This run uses the IHP SG13G2 PDK with a modified .lib file. The gates' delay, capacitance and power values were changed, so the results differ from those of the original IHP SG13G2. The other PDK files (.lef, .gds, wire RC) are unchanged.

`config.mk`:
```
export PLATFORM = ihp-sg13g2
export DESIGN_NAME = sr_serial
export DESIGN_NICKNAME = d
export VERILOG_FILES = /design/src/rtl/sr_serial_pkg.sv /design/src/rtl/sr_serial_srx_1.sv /design/src/rtl/sr_serial.sv
export SDC_FILE = /design/constraint.sdc
export NUM_CORES = 1
export LEC_CHECK = 0
export BUFFER_PORTS_ARGS = -buffer_cell sg13g2_buf_2
export CORE_ASPECT_RATIO = 0.75
export CORE_MARGIN = 25
export CORE_UTILIZATION = 29
export DETAILED_ROUTE_END_ITERATION = 16
export GPL_ROUTABILITY_DRIVEN = 0
export GPL_TIMING_DRIVEN = 0
export HOLD_SLACK_MARGIN = 0.06
export LIB_FILES = /design/modified/sg13g2_stdcell_typ_1p20V_25C.lib
export MAX_ROUTING_LAYER = Metal4
export RECOVER_POWER = 50
export SLEW_MARGIN = 25
export SYNTH_ARGS = -nofsm -noshare
export SYNTH_HDL_FRONTEND = slang
export SYNTH_SLANG_ARGS = --single-unit
```
`constraint.sdc`:
```
create_clock -name clock -period 1.55 [get_ports clock]
set_clock_uncertainty 0.15 [all_clocks]
set_input_delay 0.3875 -clock clock [delete_from_list [all_inputs] [get_ports clock]]
set_output_delay 0.3875 -clock clock [all_outputs]
set_load 0.05 [all_outputs]
```
`src/rtl/sr_serial_pkg.sv`:
```
// sr_serial_pkg: state encoding and ALU shift opcodes shared by the serial shifter
package sr_serial_pkg;
  typedef enum logic [1:0] {IDLE = 2'd0, SHIFT = 2'd1, DONE = 2'd2} state_t;
  localparam logic [4:0] OP_SLL = 5'b00100;
  localparam logic [4:0] OP_SRA = 5'b00101;
endpackage

```
`src/rtl/sr_serial_srx_1.sv`:
```
// srx_1: single-position right shift with caller-supplied fill bit
module srx_1 #(
  parameter int WIDTH = 32
) (
  input  logic [WIDTH-1:0] a,
  input  logic             fill,
  output logic [WIDTH-1:0] y
);
  assign y = {fill, a[WIDTH-1:1]};
endmodule

```
`src/rtl/sr_serial.sv`:
```
// sr_serial: multicycle logical/arithmetic right shifter, one bit per cycle
module sr_serial
  import sr_serial_pkg::*;
#(
  parameter int WIDTH = 32,
  parameter int SHW   = 5
) (
  input  logic             clock,
  input  logic             reset,
  input  logic             ctrl_start,
  input  logic             ctrl_arith,
  input  logic [WIDTH-1:0] data_operandA,
  input  logic [SHW-1:0]   ctrl_shamt,
  output logic [WIDTH-1:0] data_result,
  output logic             data_resultRDY,
  output logic             busy
);
  state_t           state;
  logic [WIDTH-1:0] sreg, shifted;
  logic [SHW-1:0]   count;
  logic             fill;
  srx_1 #(.WIDTH(WIDTH)) u_srx (.a(sreg), .fill(fill), .y(shifted));
  assign data_result = sreg;
  // DONE accepts a new start just like IDLE, giving back-to-back operation
  always_ff @(posedge clock or posedge reset)
    if (reset) begin
      state          <= IDLE;
      sreg           <= '0;
      count          <= '0;
      fill           <= 1'b0;
      busy           <= 1'b0;
      data_resultRDY <= 1'b0;
    end else begin
      case (state)
        IDLE, DONE: begin
          data_resultRDY <= 1'b0;
          if (ctrl_start) begin
            sreg  <= data_operandA;
            count <= ctrl_shamt;
            fill  <= ctrl_arith & data_operandA[WIDTH-1];
            busy  <= 1'b1;
            state <= SHIFT;
          end else state <= IDLE;
        end
        SHIFT:
          if (count != '0) begin
            sreg  <= shifted;
            count <= count - SHW'(1);
          end else begin
            busy           <= 1'b0;
            data_resultRDY <= 1'b1;
            state          <= DONE;
          end
        default: begin
          busy           <= 1'b0;
          data_resultRDY <= 1'b0;
          state          <= IDLE;
        end
      endcase
    end
endmodule

```
`ihp-sg13g2_excerpts/config.mk`:
```
# Some lines of ihp-sg13g2/config.mk
# The design's config.mk overrides what is set with ?=.
export DONT_USE_CELLS += \
sg13g2_lgcp_1 \
sg13g2_sighold \
sg13g2_slgcp_1 \
sg13g2_dfrbp_2
export IO_PLACER_V ?= Metal2
export IO_PLACER_H ?= Metal3
export CORE_MARGIN ?= 17.5
export PLACE_DENSITY ?= 0.65
export MIN_ROUTING_LAYER    ?= Metal2
export MAX_ROUTING_LAYER    ?= Metal5
```
`ihp-sg13g2_excerpts/tech.lef`:
```
# Some lines of ihp-sg13g2/lef/sg13g2_tech.lef
LAYER Metal2
  TYPE ROUTING ;
  DIRECTION VERTICAL ;
  PITCH 0.48 ;
  WIDTH 0.20 ;
END Metal2
LAYER Metal3
  TYPE ROUTING ;
  DIRECTION HORIZONTAL ;
  PITCH 0.42 ;
  WIDTH 0.20 ;
END Metal3
LAYER Metal4
  TYPE ROUTING ;
  DIRECTION VERTICAL ;
  PITCH 0.48 ;
  WIDTH 0.20 ;
END Metal4
LAYER Metal5
  TYPE ROUTING ;
  DIRECTION HORIZONTAL ;
  PITCH 0.42 ;
  WIDTH 0.20 ;
END Metal5
# Some lines of ihp-sg13g2/lef/sg13g2_stdcell.lef
SITE CoreSite
  CLASS CORE ;
  SIZE 0.48 BY 3.78 ;
END CoreSite
```
`ihp-sg13g2_excerpts/setRC.tcl`:
```
# Some lines of ihp-sg13g2/setRC.tcl
# Resistance in kohm and capacitance in pF, per um of wire. Final timing uses extracted values instead.
set_layer_rc -layer Metal2 -resistance 2.53519E-03 -capacitance 1.69121E-04
set_layer_rc -layer Metal3 -resistance 1.54329E-03 -capacitance 1.82832E-04
set_layer_rc -layer Metal4 -resistance 6.31424E-04 -capacitance 1.66454E-04
set_layer_rc -layer Metal5 -resistance 6.84051E-04 -capacitance 8.57431E-05
set_wire_rc -signal -resistance 2.07259E-03 -capacitance 1.73072E-04
set_wire_rc -clock -resistance 2.48603E-03 -capacitance 1.44812E-04
```
`ihp-sg13g2_excerpts/modified/cells.lib`:
```
/* modified .lib: these are not the original PDK's values */
/* An excerpt, not the whole library; the values are the modified ones that the flow read. Cells:
   for some kinds of gate, the type with the most total area after synthesis of run 1. Some cells of
   the worst setup path after synthesis of run 1 are included. Some of that path's arcs have their
   delay table, with only the index points near the path's slews and loads. Of an arc's conditions,
   only those that set its delay on the path are kept. Further tables are examples, with their first
   few index points only. Other cells, attributes and tables are omitted. */
/* /design/modified/sg13g2_stdcell_typ_1p20V_25C.lib (modified) */
library (sg13g2_stdcell_typ_1p20V_25C) {
  delay_model : table_lookup;
  capacitive_load_unit (1,pf);
  leakage_power_unit : "1pW";
  time_unit : "1ns";
  voltage_unit : "1V";
  nom_voltage : 1.2;
  power_lut_template (POWER_7x7ds1) {
    variable_1 : input_transition_time;
    variable_2 : total_output_net_capacitance;
  }
  lu_table_template (TIMING_DELAY_7x7ds1) {
    variable_1 : input_net_transition;
    variable_2 : total_output_net_capacitance;
  }
  power_lut_template (passive_POWER_7x1ds1) {
    variable_1 : input_transition_time;
  }
  cell (sg13g2_a21oi_2) {
    area : 14.5152;
    cell_leakage_power : 144.236;
    pin (Y) {
      direction : "output";
      function : "!((A1*A2)+B1)";
      max_capacitance : 0.6;
      timing () {
        related_pin : "B1";
        timing_sense : negative_unate;
        timing_type : combinational;
        when : "(A1 * !A2)";
        cell_fall (TIMING_DELAY_7x7ds1) {
          index_1 ("0.0966, 0.174, 0.3294");
          index_2 ("0.001, 0.0468, 0.078");
          values ( \
            "0.0363054, 0.110389, 0.145009", \
            "0.0458104, 0.142031, 0.182737", \
            "0.0572993, 0.189357, 0.241558" \
          );
        }
      }
      internal_power () {
        related_pin : "B1";
        rise_power (POWER_7x7ds1) {
          index_1 ("0.0186, 0.0966");
          index_2 ("0.001, 0.0468, 0.078");
          values ( \
            "0.00483286, 0.00594468, 0.00585406", \
            "0.00481792, 0.00546377, 0.00540618" \
          );
        }
      }
    }
    pin (A1) {
      direction : "input";
      capacitance : 0.00621995;
    }
    pin (A2) {
      direction : "input";
      capacitance : 0.0065059;
    }
    pin (B1) {
      direction : "input";
      capacitance : 0.00603492;
    }
  }
  cell (sg13g2_and2_2) {
    area : 10.8864;
    cell_leakage_power : 138.811;
    pin (X) {
      direction : "output";
      function : "(A*B)";
      max_capacitance : 0.6;
      timing () {
        related_pin : "A";
        timing_sense : positive_unate;
        timing_type : combinational;
        cell_rise (TIMING_DELAY_7x7ds1) {
          index_1 ("0.0186, 0.0966");
          index_2 ("0.001, 0.0468");
          values ( \
            "0.0615605, 0.11993", \
            "0.0888315, 0.147833" \
          );
        }
      }
    }
    pin (A) {
      direction : "input";
      capacitance : 0.002234;
    }
    pin (B) {
      direction : "input";
      capacitance : 0.00224683;
    }
  }
  cell (sg13g2_buf_1) {
    area : 7.2576;
    pin (X) {
      direction : "output";
      function : "A";
      max_capacitance : 0.3;
      timing () {
        related_pin : "A";
        timing_sense : positive_unate;
        timing_type : combinational;
        cell_rise (TIMING_DELAY_7x7ds1) {
          index_1 ("0.0186, 0.0966, 0.174, 0.3294");
          index_2 ("0.0234, 0.039");
          values ( \
            "0.108396, 0.149358", \
            "0.140274, 0.181302", \
            "0.160532, 0.201482", \
            "0.190542, 0.231415" \
          );
        }
      }
    }
    pin (A) {
      direction : "input";
      capacitance : 0.00228602;
    }
  }
  cell (sg13g2_buf_16) {
    area : 45.36;
    cell_leakage_power : 623.426;
    pin (X) {
      direction : "output";
      function : "A";
      max_capacitance : 4.8;
    }
    pin (A) {
      direction : "input";
      capacitance : 0.0172204;
    }
  }
  cell (sg13g2_dfrbpq_1) {
    area : 48.9888;
    cell_leakage_power : 331.835;
    pin (Q) {
      direction : "output";
      function : "IQ";
      max_capacitance : 0.3;
      timing () {
        related_pin : "CLK";
        timing_sense : non_unate;
        timing_type : rising_edge;
        cell_rise (TIMING_DELAY_7x7ds1) {
          index_1 ("0.0186, 0.0966, 0.174");
          index_2 ("0.001, 0.0234");
          values ( \
            "0.171943, 0.243712", \
            "0.213271, 0.285672", \
            "0.241507, 0.313775" \
          );
        }
      }
    }
    pin (CLK) {
      direction : "input";
      capacitance : 0.00252041;
      internal_power () {
        rise_power (passive_POWER_7x1ds1) {
          index_1 ("0.0186, 0.0966, 0.174");
          values ( \
            "0.0122619, 0.0118332, 0.0118625" \
          );
        }
      }
    }
    pin (D) {
      direction : "input";
      capacitance : 0.00129185;
    }
    pin (RESET_B) {
      direction : "input";
      capacitance : 0.00462886;
    }
    ff (IQ,IQN) {
      clear : "RESET_B'";
      clocked_on : "CLK";
      next_state : "D";
    }
  }
  cell (sg13g2_inv_1) {
    area : 5.4432;
    cell_leakage_power : 28.3514;
    pin (Y) {
      direction : "output";
      function : "!(A)";
      max_capacitance : 0.3;
      timing () {
        related_pin : "A";
        timing_sense : negative_unate;
        timing_type : combinational;
        cell_rise (TIMING_DELAY_7x7ds1) {
          index_1 ("0.0186, 0.0966, 0.174");
          index_2 ("0.001, 0.0234");
          values ( \
            "0.0213873, 0.0882928", \
            "0.0414267, 0.132474", \
            "0.0514377, 0.167471" \
          );
        }
      }
    }
    pin (A) {
      direction : "input";
      capacitance : 0.00260938;
    }
  }
  cell (sg13g2_mux2_1) {
    area : 18.144;
    cell_leakage_power : 91.1454;
    pin (X) {
      direction : "output";
      function : "(!S*A0)+(S*A1)";
      max_capacitance : 0.3;
      timing () {
        related_pin : "A0";
        timing_sense : positive_unate;
        timing_type : combinational;
        cell_rise (TIMING_DELAY_7x7ds1) {
          index_1 ("0.0186, 0.0966, 0.174");
          index_2 ("0.001, 0.0234, 0.039");
          values ( \
            "0.0598771, 0.1134, 0.147043", \
            "0.0867929, 0.140568, 0.174284", \
            "0.105109, 0.159561, 0.193385" \
          );
        }
      }
    }
    pin (A0) {
      direction : "input";
      capacitance : 0.00308641;
    }
    pin (A1) {
      direction : "input";
      capacitance : 0.00320192;
    }
    pin (S) {
      direction : "input";
      capacitance : 0.00560584;
    }
  }
  cell (sg13g2_nand2b_1) {
    area : 9.072;
    cell_leakage_power : 77.1708;
    pin (Y) {
      direction : "output";
      function : "!(!A_N*B)";
      max_capacitance : 0.3;
      timing () {
        related_pin : "B";
        timing_sense : negative_unate;
        timing_type : combinational;
        cell_fall (TIMING_DELAY_7x7ds1) {
          index_1 ("0.0186, 0.0966, 0.174, 0.3294");
          index_2 ("0.001, 0.0234, 0.039");
          values ( \
            "0.0367197, 0.128531, 0.190568", \
            "0.059334, 0.162927, 0.225862", \
            "0.0731631, 0.192866, 0.258937", \
            "0.0911873, 0.242277, 0.316444" \
          );
        }
      }
    }
    pin (A_N) {
      direction : "input";
      capacitance : 0.00206281;
    }
    pin (B) {
      direction : "input";
      capacitance : 0.00278334;
    }
  }
  cell (sg13g2_nor2_1) {
    area : 7.2576;
    cell_leakage_power : 53.071;
    pin (Y) {
      direction : "output";
      function : "!(A+B)";
      max_capacitance : 0.3;
    }
    pin (A) {
      direction : "input";
      capacitance : 0.00237173;
    }
    pin (B) {
      direction : "input";
      capacitance : 0.00227687;
    }
  }
  cell (sg13g2_nor2b_1) {
    area : 9.072;
    pin (Y) {
      direction : "output";
      function : "!(A+!B_N)";
      max_capacitance : 0.3;
      timing () {
        related_pin : "B_N";
        timing_sense : positive_unate;
        timing_type : combinational;
        cell_rise (TIMING_DELAY_7x7ds1) {
          index_1 ("0.0186, 0.0966");
          index_2 ("0.001, 0.0234");
          values ( \
            "0.0661394, 0.186943", \
            "0.0969947, 0.218026" \
          );
        }
      }
    }
    pin (A) {
      direction : "input";
      capacitance : 0.00228031;
    }
    pin (B_N) {
      direction : "input";
      capacitance : 0.00176743;
    }
  }
  cell (sg13g2_o21ai_1) {
    area : 9.072;
    cell_leakage_power : 89.9144;
    pin (Y) {
      direction : "output";
      function : "!((A1+A2)*B1)";
      max_capacitance : 0.3;
      timing () {
        related_pin : "B1";
        timing_sense : negative_unate;
        timing_type : combinational;
        when : "(!A1 * A2)";
        cell_rise (TIMING_DELAY_7x7ds1) {
          index_1 ("0.0186, 0.0966, 0.174");
          index_2 ("0.001, 0.0234");
          values ( \
            "0.0327641, 0.129829", \
            "0.06249, 0.18407", \
            "0.0781404, 0.229313" \
          );
        }
      }
      internal_power () {
        related_pin : "B1";
        rise_power (POWER_7x7ds1) {
          index_1 ("0.0186, 0.0966");
          index_2 ("0.001, 0.0234");
          values ( \
            "0.00126008, 0.0016422", \
            "0.00114597, 0.00146658" \
          );
        }
      }
    }
    pin (A1) {
      direction : "input";
      capacitance : 0.00364127;
    }
    pin (A2) {
      direction : "input";
      capacitance : 0.00360785;
    }
    pin (B1) {
      direction : "input";
      capacitance : 0.0034664;
    }
  }
  cell (sg13g2_or4_1) {
    area : 14.5152;
    cell_leakage_power : 69.501;
    pin (X) {
      direction : "output";
      function : "(A+B+C+D)";
      max_capacitance : 0.3;
      timing () {
        related_pin : "A";
        timing_sense : positive_unate;
        timing_type : combinational;
        cell_rise (TIMING_DELAY_7x7ds1) {
          index_1 ("0.0186, 0.0966, 0.174");
          index_2 ("0.001, 0.0234, 0.039");
          values ( \
            "0.0547155, 0.111125, 0.146915", \
            "0.0896103, 0.145896, 0.181698", \
            "0.113723, 0.171009, 0.20668" \
          );
        }
      }
    }
    pin (A) {
      direction : "input";
      capacitance : 0.00287251;
    }
    pin (B) {
      direction : "input";
      capacitance : 0.00277184;
    }
    pin (C) {
      direction : "input";
      capacitance : 0.00273547;
    }
    pin (D) {
      direction : "input";
      capacitance : 0.00264434;
    }
  }
}
```
# results with the modified .lib
# --- Word-level counts from Yosys, hierarchy flattened ---
# Index checks and enable logic that the tools add are counted.
totals:
  ff_bits: 42
  in_bits: 41
op_classes:
  mux: 14
  n_eq_ne: 5
  bitwise_logic: 1
  addsub: 1
  reduce_logical: 7
ops:
  columns: ["cell", "n"]
  rows:
  - ["$mux 32", 2]
  - ["$pmux 32 s2", 1]
  - ["$mux 5", 2]
  - ["$pmux 5 s2", 1]
  - ["$ne 2x2->1 const B", 3]
  - ["$mux 1", 5]
  - ["$reduce_bool 5->1", 1]
  - ["$sub 5x1->5 const B", 1]
  - ["$pmux 2 s2", 1]
  - ["$reduce_and 2->1", 2]
  - ["$reduce_and 3->1", 1]
  - ["$eq 2x1->1 const B", 1]
  - ["$eq 2x2->1 const B", 1]
  - ["$logic_not 2->1", 1]
  - ["$mux 2", 1]
  - ["$pmux 1 s2", 1]
  - ["$reduce_bool 2->1", 1]
  - ["$reduce_or 2->1", 1]
  - ["$and 1x1->1", 1]

# --- Depth between registers and ports, before layout ---
# Gate-level depths: netlist of run 1.
logic_depth:
  ltp_word: 4
  depth_mapped: 7
  depth_no_buf: 4

# --- By module ---
# From an unflattened synthesis of run 1, not the netlist that was laid out.
hier_totals:
  hier_cells: 253
  area_unflattened_um2: 4115.0
modules_own_cells:
  columns: ["module", "area_per_inst_um2", "cells_per_inst", "n_inst"]
  rows:
  - ["sr_serial", 3882.8, 221, 1]
  - ["srx_1", 232.2, 32, 1]

# --- Least setup slack after synthesis of run 1 ---
# No wires, ideal clock.
synth_path:
  path_kind: "input to register"
  from: "input port ctrl_start"
  to: "register sreg[0], in the netlist data_result[0]"
  path_buffers: 2
  setup_slack_ns: 0.317
  required_time_ns: 1.263
  t_arrival_ns: 0.946
  path_stages: 6
  cell_sequence: "nor2b_1 buf_1 buf_1 nand2b_1 o21ai_1 a21oi_2"
synth_between:
  elab_chain_len: 2
synth_rtl:
  columns: ["item", "line_no", "source"]
  rows:
  - ["start: declaration", "sr_serial.sv:10", "input logic ctrl_start,"]
  - ["$ne 2x2->1 (no source line)", null, null]
  - ["$reduce_and 3->1 (no source line)", null, null]
  - ["end signal: assignment", "sr_serial.sv:38", "sreg <= data_operandA;"]
  - ["end signal: assignment", "sr_serial.sv:47", "sreg <= shifted;"]
  - ["end: declaration", "sr_serial.sv:19", "logic [WIDTH-1:0] sreg, shifted;"]
# No other way between the ends.
# A chain may end at the register's enable or synchronous reset.

# --- Worst setup path in the final report of run 1 ---
layout_path:
  from: "register count[0]"
  to: "register sreg[21], in the netlist data_result[21]"
layout_between:
  elab_chain_len: 3
layout_rtl:
  columns: ["item", "line_no", "source"]
  rows:
  - ["start: declaration", "sr_serial.sv:20", "logic [SHW-1:0] count;"]
  - ["start signal: assignment", "sr_serial.sv:39", "count <= ctrl_shamt;"]
  - ["start signal: assignment", "sr_serial.sv:48", "count <= count - SHW'(1);"]
  - ["$reduce_bool 5->1", "sr_serial.sv:46", "if (count != '0) begin"]
  - ["$ne 2x2->1 (no source line)", null, null]
  - ["$reduce_and 3->1 (no source line)", null, null]
# No other way between the ends.

# --- Cells and area after synthesis of run 1, for the excerpt's cell types ---
synth_cell_usage:
  columns: ["cell", "n", "total_area_um2"]
  rows:
  - ["dfrbpq_1", 41, 2008.5]
  - ["a21oi_2", 29, 420.9]
  - ["o21ai_1", 39, 353.8]
  - ["nand2b_1", 34, 308.4]
  - ["inv_1", 35, 190.5]
  - ["buf_16", 4, 181.4]
  - ["nor2_1", 10, 72.6]
  - ["nor2b_1", 4, 36.3]
  - ["buf_1", 4, 29.0]
  - ["mux2_1", 1, 18.1]
  - ["or4_1", 1, 14.5]
  - ["and2_2", 1, 10.9]
  - ["types not in the excerpt (11)", 18, 237.6]
  - ["all cells", 221, 3882.8]

# --- Slew, load and delay along the worst setup path after synthesis of run 1 ---
# No wires, ideal clock.
synth_launch:
  path_kind: "input to register"
  port_arrival_ns: 0.3875
synth_arcs:
  columns: ["cell", "pins", "edge_in_out", "input_slew_ns", "load_pF", "arc_delay_ns", "out_arrival_ns"]
  rows:
  - ["nor2b_1", "B_N to Y", "rise to rise", 0.0000, 0.0046, 0.0784, 0.4659]
  - ["buf_1", "A to X", "rise to rise", 0.0608, 0.0278, 0.1371, 0.6030]
  - ["buf_1", "A to X", "rise to rise", 0.1142, 0.0289, 0.1594, 0.7624]
  - ["nand2b_1", "B to Y", "rise to fall", 0.1188, 0.0034, 0.0747, 0.8371]
  - ["o21ai_1", "B1 to Y", "fall to rise", 0.0436, 0.0062, 0.0666, 0.9037]
  - ["a21oi_2", "B1 to Y", "rise to fall", 0.1411, 0.0013, 0.0423, 0.9460]
synth_capture:
  t_arrival_ns: 0.9460
  required_time_ns: 1.2627
  setup_slack_ns: 0.3166

# results with the modified .lib
==> results.tsv, run 1 <==
stage	metric	value	unit
worst_setup_path	cp_slowest_stage_delay	240	ps
die	initial_utilization	0.297	
global_routing	grt_antenna_before_repair	0	
detailed_routing	post-route-drc-count	0	
sta	pins_over_their_fanout_limit	0	
layout	flow.area_growth_from_synthesis	25.2	%
layout	fill_cells	870	
die	pin_count	75	
sta	timing.hold.ws	178	ps
yosys	dominantRegCellSynth	sg13g2_dfrbpq_1	
clocking	h-tree-depth	3	
layout	post_layout_nonfiller_instances	330	
global_routing	grt_pass1_wl	13700	microns
yosys	yosys-top-cells-area	sg13g2_dfrbpq_1 (52%), sg13g2_a21oi_2 (11%), sg13g2_o21ai_1 (9.1%)	
yosys	post-synth-top-count-cell	sg13g2_dfrbpq_1	
placement	dp_cells	312	
yosys	cells_after_synthesis	221	
sta	grt_setup_unrepaired	no	
clocking	cts.hold.buffers_added	0	
yosys	synth_nets	262	
detailed_routing	detailedRoute.firstIterationViolations	82	
detailed_routing	wl_per_cell	27.7	microns
yosys	synth_top_area_cell	sg13g2_dfrbpq_1	
yosys	synthesis.area	0.00388	sq mm
clocking	tritoncts	done	
yosys	ys_ff_latch	41	
yosys	yosys_warnings	1	
detailed_routing	wirelength	9150	microns
worst_setup_path	cp_slowest_cell	sg13g2_dfrbpq_1	
power	ir_drop	0.00484	V
placement	port_buffer_cells	74	
layout	final_core_utilization	0.372	
worst_setup_path	crit_path_cell_trace	or4_1 > o21ai_1 > buf_4 > and2_2 > buf_16 > buf_16 > buf_4 > a21oi_2	
sta	timing.setup.tns	0	ps
worst_setup_path	timing.critical_path.to_type	flop	
global_routing	grt_overflow	0	
die	tap-cell-count	0	
die	die_height	150	microns
yosys	synth.yosys.seq_area_share	0.517	
worst_setup_path	cp-start-kind	flop	
worst_setup_path	cp.required	1490	ps
worst_setup_path	arrival	1400	ps
detailed_routing	ant_nets	0	
die	rows	26	
sta	relative_slew_margins	0.910	
clocking	cts.sinks	41	
sta	final_critical_path_setup_slack	83.8	ps
clocking	worstSkewPairLatency	220	ps
clocking	cts-buffers-inserted	9	
clocking	clkTransAtPathRegs	40	ps
global_routing	grt.total_usage	0.0650	
placement	post_dp_cell_area	0.00468	sq mm
sta	final-hold-violation-count	0	
sta	setup-violations-final	0	
worst_setup_path	category_of_the_most_critical_setup_path	reg2reg	
power	reported_leakage_power	418	nW
layout	stdcell_area	0.00486	sq mm
placement	dpl_worst_slack	-190	ps
detailed_routing	first_pass_iters	3	
yosys	synth.top_cell.area_share	0.517	
die	floorplan.core_area	0.0131	sq mm
layout	multi_input_area	0.00139	sq mm
power	power_density_cells	1100	mW/mm^2
die	dieWidth	184	microns
layout	design.final.nets	366	
sta	achievable-frequency	0.682	GHz
sta	slew_viol_final	0	
min_path	hold_path_class	reg2reg	
sta	worst_slew_pin_slew	227	ps
yosys	synth_cell_types	23	
flow_run	max-cap-violations	0	
layout	ff_latch_area	0.00201	sq mm
status	outcome	finished clean	
layout	fraction_of_final_layout_cells_with_drive_strength_greater_than_1	0.324	
yosys	postSynthAreaPerCell	17.6	sq um
global_routing	grt_start_max_net_pins	9	
clocking	cts_root_buf	sg13g2_buf_4	
sta	period_minus_slack	1470	ps
layout	n_antenna_cell	0	
worst_setup_path	cp_max_fo	8	
detailed_routing	via_count	1779	
global_routing	first_global_vias	2005	
sta	layout_worst_path_cycle_share	0.946	
power	report.power.total	5.37	mW
die	die_area	0.0276	sq mm
yosys	yosys-top-cells-count	sg13g2_dfrbpq_1 (41), sg13g2_o21ai_1 (39), sg13g2_inv_1 (35), sg13g2_nand2b_1 (34), sg13g2_a21oi_2 (29)	
clocking	max-clock-path-buffers	2	
detailed_routing	detail_route.vias_per_cell	5.39	
placement	dpl.hpwl	7400	microns
## state kept, by name (all words and copies together), names as in the netlist
signal and count:
data_resultRDY 1, busy 1, state 1, fill 1, data_result 32, count 5
## cells in the final DEF, fill, tap and decap left out, types with 3 or more instances in the layout
master / instances
sg13g2_a21oi_1: 4
sg13g2_a21oi_2: 29
sg13g2_a221oi_1: 3
sg13g2_buf_1: 45
sg13g2_buf_16: 4
sg13g2_buf_2: 56
sg13g2_buf_4: 13
sg13g2_buf_8: 3
sg13g2_dfrbpq_1: 41
sg13g2_inv_1: 35
sg13g2_nand2b_1: 34
sg13g2_nor2_1: 10
sg13g2_nor2b_1: 4
sg13g2_o21ai_1: 39
## area by class of cell
| cell class | instances | share of cell area |
|---|---|---|
| Inverter | 35 | 0.0392 |
| Multi-Input combinational cell | 133 | 0.285 |
| Timing Repair Buffer | 93 | 0.162 |
| Sequential cell | 41 | 0.413 |
| Buffer | 12 | 0.0608 |
| Clock buffer | 16 | 0.0399 |
## cell families (layout without fill, tap and decap cells)
family                 count (synthesis)  count (layout)  synth area share
flip-flops                            41              41             0.517
AND/OR/NAND/NOR                       56              56             0.130
multiplexers                           1               1           0.00467
AO/OA/AOI/OAI                         76              76             0.223
buffers and inverters                 47             156             0.125
## critical path, delay by kind of cell, from the launching register on
kind,cells,cell delay [ps]
buf+inv,4,410
flops,1,240
compound gates,2,210
simple gates,2,330
## worst paths after layout
check / start / endpoint / slack, ps / depth (start not counted)
min in group asynchronous: reset / data_result[5]$_DFFE_PP0P_ / 390 / 3
hold / removal: data_result[0]$_DFFE_PP0P_ / data_result[0]$_DFFE_PP0P_ / 180 / 2
max in group asynchronous: reset / data_result[0]$_DFFE_PP0P_ / 340 / 5
setup reg to reg: count[0]$_DFFE_PP0P_ / data_result[21]$_DFFE_PP0P_ / 80 / 8
hold reg to reg: data_result[0]$_DFFE_PP0P_ / data_result[0]$_DFFE_PP0P_ / 180 / 2
setup / recovery: count[0]$_DFFE_PP0P_ / data_result[21]$_DFFE_PP0P_ / 80 / 8
## timing repair
item | 4_1_cts | 5_1_grt
gates resized for setup | 3 | 9
setup buffers | 0 | 2
setup endpoints to repair | 24 | 30
## power breakdown
group	switching [mW]	internal (mW)
registers	0.251	2.38
clock network	0.251	0.200
logic	1.56	0.722
total	2.07	3.30
## per-layer routing
layer | routed length, microns | vias up | track usage
Metal5 | 0 | - | -
Metal4 | 5 | 0 | 0
Metal3 | 4670 | 2 | 0.0876
Metal2 | 4480 | 807 | 0.0998
Metal1 | - | 970 | -
Power figures use the tool's default switching activity.
==> run 2, diff against run 1 <==
- SYNTH_HIERARCHICAL: not set -> 1
# results with the modified .lib
==> run 2 against run 1 <==
Net effect: clock power is 2% higher; sequential power barely moved; fmax increased by 1.5%; final cell count rose by 9.1%; combinational power rose by 7%; sequential share of layout area shrank 2.0 points; largest power group unchanged; core utilization rose by 0.76 points.
==> results.tsv, run 2 <==
stage	metric	value	unit
power	switching_power	2.13	mW
power	ir_drop	0.00524	V
sta	pins_over_their_fanout_limit	0	
status	outcome	finished clean	
die	rows	26	
power	clock_power_share	0.083	
worst_setup_path	timing.critical_path.from	count[0]$_DFFE_PP0P_	
worst_setup_path	cp.required	1490	ps
global_routing	grt_overflow	0	
sta	timing.hold.ws	168	ps
die	floorplan.core_area	0.0134	sq mm
layout	largest_register_ff_count	32	
detailed_routing	ant_nets	0	
yosys	post-synth-top-count-cell	sg13g2_dfrbpq_1	
placement	port_buffer_cells	74	
global_routing	first_global_vias	2110	
yosys	synth.yosys.seq_area_share	0.488	
power	power_density_cells	1080	mW/mm^2
yosys	ys_ff_latch	41	
clocking	max-clock-path-buffers	2	
power	reported_leakage_power	421	nW
power	pwr-share-comb	0.445	
clocking	worstSkewPairLatency	220	ps
sta	grt_setup_unrepaired	yes	
worst_setup_path	arrival	1380	ps
global_routing	grt_start_max_net_pins	9	
worst_setup_path	critical_path.reg2reg.endpoint	data_result[10]$_DFFE_PP0P_	
worst_setup_path	reg2reg_setup_slack	110	ps
detailed_routing	wirelength	9590	microns
detailed_routing	post-route-drc-count	0	
sta	final-hold-violation-count	0	
yosys	synthesis.area	0.00412	sq mm
sta	layout_worst_path_cycle_share	0.932	
global_routing	grt.metal3_usage	0.0867	
yosys	cells_after_synthesis	253	
worst_setup_path	cp_max_fo	8	
yosys	yosys_warnings	4	
sta	slew_viol_final	0	
layout	design.final.nets	396	
yosys	synth_top_area_cell	sg13g2_dfrbpq_1	
sta	worst_slew_pin_slew	235	ps
detailed_routing	detailedRoute.firstIterationViolations	72	
flow_run	max-cap-violations	0	
yosys	dominantRegCellSynth	sg13g2_dfrbpq_1	
die	die_height	153	microns
min_path	hold_path_class	reg2reg	
layout	stdcell_area	0.00511	sq mm
clocking	cts.sinks	41	
sta	period_minus_slack	1440	ps
global_routing	grt_antenna_before_repair	0	
layout	most-common-layout-cells	sg13g2_buf_2 (70), sg13g2_buf_1 (61), sg13g2_dfrbpq_1 (41)	
worst_setup_path	cp_slowest_cell	sg13g2_dfrbpq_1	
yosys	synth_nets	294	
layout	fraction_of_final_layout_cells_with_drive_strength_greater_than_1	0.336	
yosys	yosys-top-cells-area	sg13g2_dfrbpq_1 (49%), sg13g2_a21oi_2 (10%), sg13g2_o21ai_1 (8.6%)	
clocking	cts-buffers-inserted	9	
yosys	synth_cell_types	23	
die	pin_count	75	
worst_setup_path	timing.rr.start	count[0]$_DFFE_PP0P_	
sta	setup-violations-final	0	
sta	achievable-frequency	0.692	GHz
detailed_routing	wl_per_cell	26.6	microns
die	die_area	0.0287	sq mm
sta	relative_slew_margins	0.906	
die	tap-cell-count	0	
detailed_routing	first_pass_iters	3	
placement	post_dp_cell_area	0.00491	sq mm
placement	dpl.hpwl	7730	microns
power	pwr-share-seq	0.472	
global_routing	grt.total_usage	0.0642	
worst_setup_path	cp-start-kind	flop	
power	p_int	3.40	mW
global_routing	grt.metal4_usage	0	
worst_setup_path	crit_end	data_result[10]$_DFFE_PP0P_	
sta	timing.setup.tns	0	ps
power	net_sw_frac	0.385	
yosys	yosys-top-cells-count	sg13g2_dfrbpq_1 (41), sg13g2_o21ai_1 (39), sg13g2_buf_1 (36), sg13g2_inv_1 (35), sg13g2_nand2b_1 (34)	
detailed_routing	via_count	1868	
min_path	timing.hold.worst_path_depth	2	
worst_setup_path	r2r_cells	8	
clocking	tritoncts	done	
layout	flow.area_growth_from_synthesis	24.1	%
clocking	h-tree-depth	3	
layout	layout_commonest_cell	sg13g2_buf_2	
worst_setup_path	crit_path_cell_trace	or4_1 > o21ai_1 > buf_4 > and2_2 > buf_16 > buf_16 > buf_4 > a21oi_2	
die	dieWidth	188	microns
global_routing	global_route.peak_usage_layer	Metal2	
worst_setup_path	timing.critical_path.to_type	flop	
detailed_routing	detail_route.vias_per_cell	5.19	
yosys	postSynthAreaPerCell	16.3	sq um
worst_setup_path	category_of_the_most_critical_setup_path	reg2reg	
worst_setup_path	cp_slowest_stage_delay	230	ps
layout	n_antenna_cell	0	
clocking	cts_root_buf	sg13g2_buf_4	
global_routing	metal2_usage	0.0991	
global_routing	grt_pass1_wl	14700	microns
clocking	clkTransAtPathRegs	40	ps
die	initial_utilization	0.306	
yosys	synth.top_cell.area_share	0.488	
-- run 2: cells by family (layout without fill, tap and decap cells) --
family,count (synthesis),after routing,share of synthesized area
AOI/OAI and AO/OA,76,76,0.210
DFF,41,41,0.488
muxes,1,1,0.00441
and+or+nand+nor,56,56,0.123
buffers and inverters,79,186,0.175
-- run 2: per-stage QoR --
step,total power [mW],utilization,std cells,worst slack [ps]
after floorplan,4.48,-,253,96.4
after global placement,5.04,0.356,327,-354
after detailed placement,5.13,0.365,344,-238
after CTS,5.62,0.380,360,28.9
after global routing,5.91,0.380,360,-3.18
final,5.52,0.380,360,105
-- run 2: repair_timing --
action / in CTS / in global routing
endpoints found under the setup margin: 24 / 27
gates resized for setup: 4 / 8
setup buffers: 0 / 0
hold buffers: 0 / 0
-- run 2: layout make-up --
class                           instances  area, sq um
Multi-Input combinational cell        133         1390
Clock buffer                           16          194
Fill cell                             916         8340
Sequential cell                        41         2010
Buffer                                 44          528
Inverter                               35          191
Timing Repair Buffer                   91          797
-- run 2: power by group through the flow --
stage,registers [mW],logic (mW),clock network (mW)
CTS,2.62,2.52,0.488
detailed placement,2.63,2.51,0
global placement,2.62,2.42,0
floorplan,3.25,1.23,0
global route,2.66,2.72,0.529
finish,2.61,2.46,0.459
-- run 2: worst min path at each step --
stage	start	endpoint	slack (ps)
CTS	data_result[0]$_DFFE_PP0P_	data_result[0]$_DFFE_PP0P_	170
global placement	data_result[0]$_DFFE_PP0P_	data_result[0]$_DFFE_PP0P_	150
floorplan	count[0]$_DFFE_PP0P_	count[0]$_DFFE_PP0P_	160
global route	ctrl_shamt[0]	count[0]$_DFFE_PP0P_	170
detailed placement	data_result[0]$_DFFE_PP0P_	data_result[0]$_DFFE_PP0P_	160
finish	data_result[0]$_DFFE_PP0P_	data_result[0]$_DFFE_PP0P_	170
-- run 2: worst max-delay path, delay by kind of cell, from the launching register on --
family                 cells  cell delay [ps]
AND/OR/NAND/NOR            2              320
AO/OA/AOI/OAI              2              200
buffers and inverters      4              410
flip-flops                 1              230
-- run 2: metal layers --
metal   up-vias  wire (microns)
Metal1     1028               -
Metal5        -               0
Metal4        0              34
Metal2      832            4670
Metal3        8            4880
==> run 3, diff against run 2 <==
- PLACE_DENSITY: not set -> 0.61
- clock period: 1.55 -> 1.4 ns (I/O delays scaled with it)
# results with the modified .lib
==> run 3 against run 2 <==
Net effect: core utilization increased by 1.1 points; setup slack worse by 14 ps; sequential share of layout area decreased by 0.94 points; global-route usage down 0.084 points; worst hold slack got worse by 5.4 ps; combinational power increased by 16%; cell area grew 2.8%; highest routed layer unchanged; power is 13% higher; final cell count is 0.83% higher; first-iteration DRC count fell by 29%.
==> results.tsv, run 3 (synthesized netlist as in run 2, its figures left out) <==
stage	metric	value	unit
layout	multi_input_area	0.00139	sq mm
detailed_routing	first_pass_iters	3	
clocking	tritoncts	done	
clocking	h-tree-depth	3	
global_routing	grt_pass1_wl	14500	microns
die	floorplan.core_area	0.0134	sq mm
sta	setup-violations-final	0	
layout	most-common-layout-cells	sg13g2_buf_2 (83), sg13g2_buf_1 (46), sg13g2_o21ai_1 (39)	
layout	fill_cells	875	
global_routing	grt_antenna_before_repair	0	
clocking	worstSkewPairLatency	220	ps
detailed_routing	post-route-drc-count	0	
worst_setup_path	crit_path_cell_trace	or4_1 > o21ai_1 > buf_4 > and2_2 > buf_16 > buf_16 > buf_8 > a21oi_2	
die	die_height	153	microns
worst_setup_path	cpMostUsedCell	sg13g2_buf_16	
clocking	clkTransAtPathRegs	40	ps
die	rows	26	
worst_setup_path	cp-start-kind	flop	
power	report.power.total	6.26	mW
clocking	cts_root_buf	sg13g2_buf_4	
worst_setup_path	cp_slowest_cell	sg13g2_dfrbpq_2	
power	ir_drop	0.00820	V
die	pin_count	75	
detailed_routing	via_count	1804	
sta	worst_slew_pin_slew	233	ps
sta	period_minus_slack	1310	ps
clocking	cts.sinks	41	
detailed_routing	detailedRoute.firstIterationViolations	51	
layout	n_antenna_cell	0	
detailed_routing	ant_nets	0	
worst_setup_path	cp_slowest_stage_delay	220	ps
power	power_density_cells	1190	mW/mm^2
clocking	max-clock-path-buffers	2	
clocking	cts.hold.buffers_added	0	
placement	dpl.hpwl	7640	microns
min_path	worst_hold_startpoint	ctrl_shamt[2]	
die	tap-cell-count	0	
sta	final-hold-violation-count	0	
die	die_area	0.0287	sq mm
worst_setup_path	category_of_the_most_critical_setup_path	reg2reg	
detailed_routing	wirelength	9460	microns
status	outcome	finished clean	
min_path	hold_path_class	in2reg	
worst_setup_path	arrival	1240	ps
die	dieWidth	188	microns
layout	largest_register_ff_count	32	
worst_setup_path	timing.rr.start	count[0]$_DFFE_PP0P_	
sta	slew_viol_final	0	
placement	port_buffer_cells	74	
worst_setup_path	timing.critical_path.from	count[0]$_DFFE_PP0P_	
layout	layout_commonest_cell	sg13g2_buf_2	
clocking	cts-buffers-inserted	9	
sta	relative_slew_margins	0.907	
sta	layout_worst_path_cycle_share	0.935	
detailed_routing	detail_route.vias_per_cell	4.97	
global_routing	grt_overflow	0	
global_routing	grt.total_usage	0.0633	
worst_setup_path	cp.required	1330	ps
worst_setup_path	timing.critical_path.to_type	flop	
layout	ff_latch_area	0.00202	sq mm
layout	fraction_of_final_layout_cells_with_drive_strength_greater_than_1	0.394	
die	initial_utilization	0.306	
sta	timing.hold.ws	162	ps
sta	achievable-frequency	0.764	GHz
detailed_routing	wl_per_cell	26.0	microns
worst_setup_path	cp_max_fo	8	
global_routing	first_global_vias	2100	
global_routing	grt_start_max_net_pins	9	
layout	flow.area_growth_from_synthesis	27.6	%
layout	design.final.nets	399	
power	reported_leakage_power	419	nW
flow_run	max-cap-violations	0	
sta	pins_over_their_fanout_limit	0	
run 3: worst max-delay path, delay by kind of cell, from the launching register on:
kind                   cells  cell delay, ps
buffers and inverters      4             370
and+or+nand+nor            2             280
DFF                        1             220
AOI/OAI and AO/OA          2             170
run 3: final cells by class:
cell class                 instances  share of cell area
buffer                            44               0.101
clock buffer                      16              0.0370
inverter                          35              0.0363
multi-input combinational        133               0.264
sequential                        41               0.384
timing repair buffer              94               0.177
run 3: layer usage:
layer | global-route usage | vias to the layer above | wire length, microns
Metal3 | 0.0875 | 6 | 4780
Metal2 | 0.0952 | 761 | 4660
Metal4 | 0 | 0 | 13
Metal1 | - | 1037 | -
Metal5 | - | - | 0
run 3: timing repair:
item                       4_1_cts  5_1_grt
pin swaps                        1        3
gates resized for setup         16       12
setup endpoints to repair       30       30
setup buffers                    2        2
run 3: worst paths after layout:
path	endpoint	slack (ps)	cells past startpoint
setup / recovery	data_result[1]$_DFFE_PP0P_	90	8
hold / removal	count[2]$_DFFE_PP0P_	160	3
setup reg to reg	data_result[1]$_DFFE_PP0P_	90	8
hold reg to reg	data_result[0]$_DFFE_PP0P_	170	2
max in group asynchronous	data_result[15]$_DFFE_PP0P_	390	4
min in group asynchronous	data_result[28]$_DFFE_PP0P_	390	3
run 3: power breakdown:
group | switching [mW] | internal, mW
clock | 0.281 | 0.222
combinational | 1.84 | 1.03
sequential | 0.251 | 2.64
run 3: metrics by stage:
| step | setup slack, ps | cell area, sq um | utilization | instances | setup TNS (ps) |
|---|---|---|---|---|---|
| 2_1_floorplan | 190 | 4120 | - | 253 | 0 |
| 3_3_place_gp | -108 | 4790 | 0.356 | 327 | -1810 |
| 3_5_place_dp | -333 | 4900 | 0.365 | 343 | -7390 |
| 4_1_cts | 8.30 | 5160 | 0.384 | 361 | 0 |
| 5_1_grt | -0.455 | 5250 | 0.390 | 363 | -0.455 |
| 6_report | 91.3 | 5250 | 0.390 | 363 | 0 |
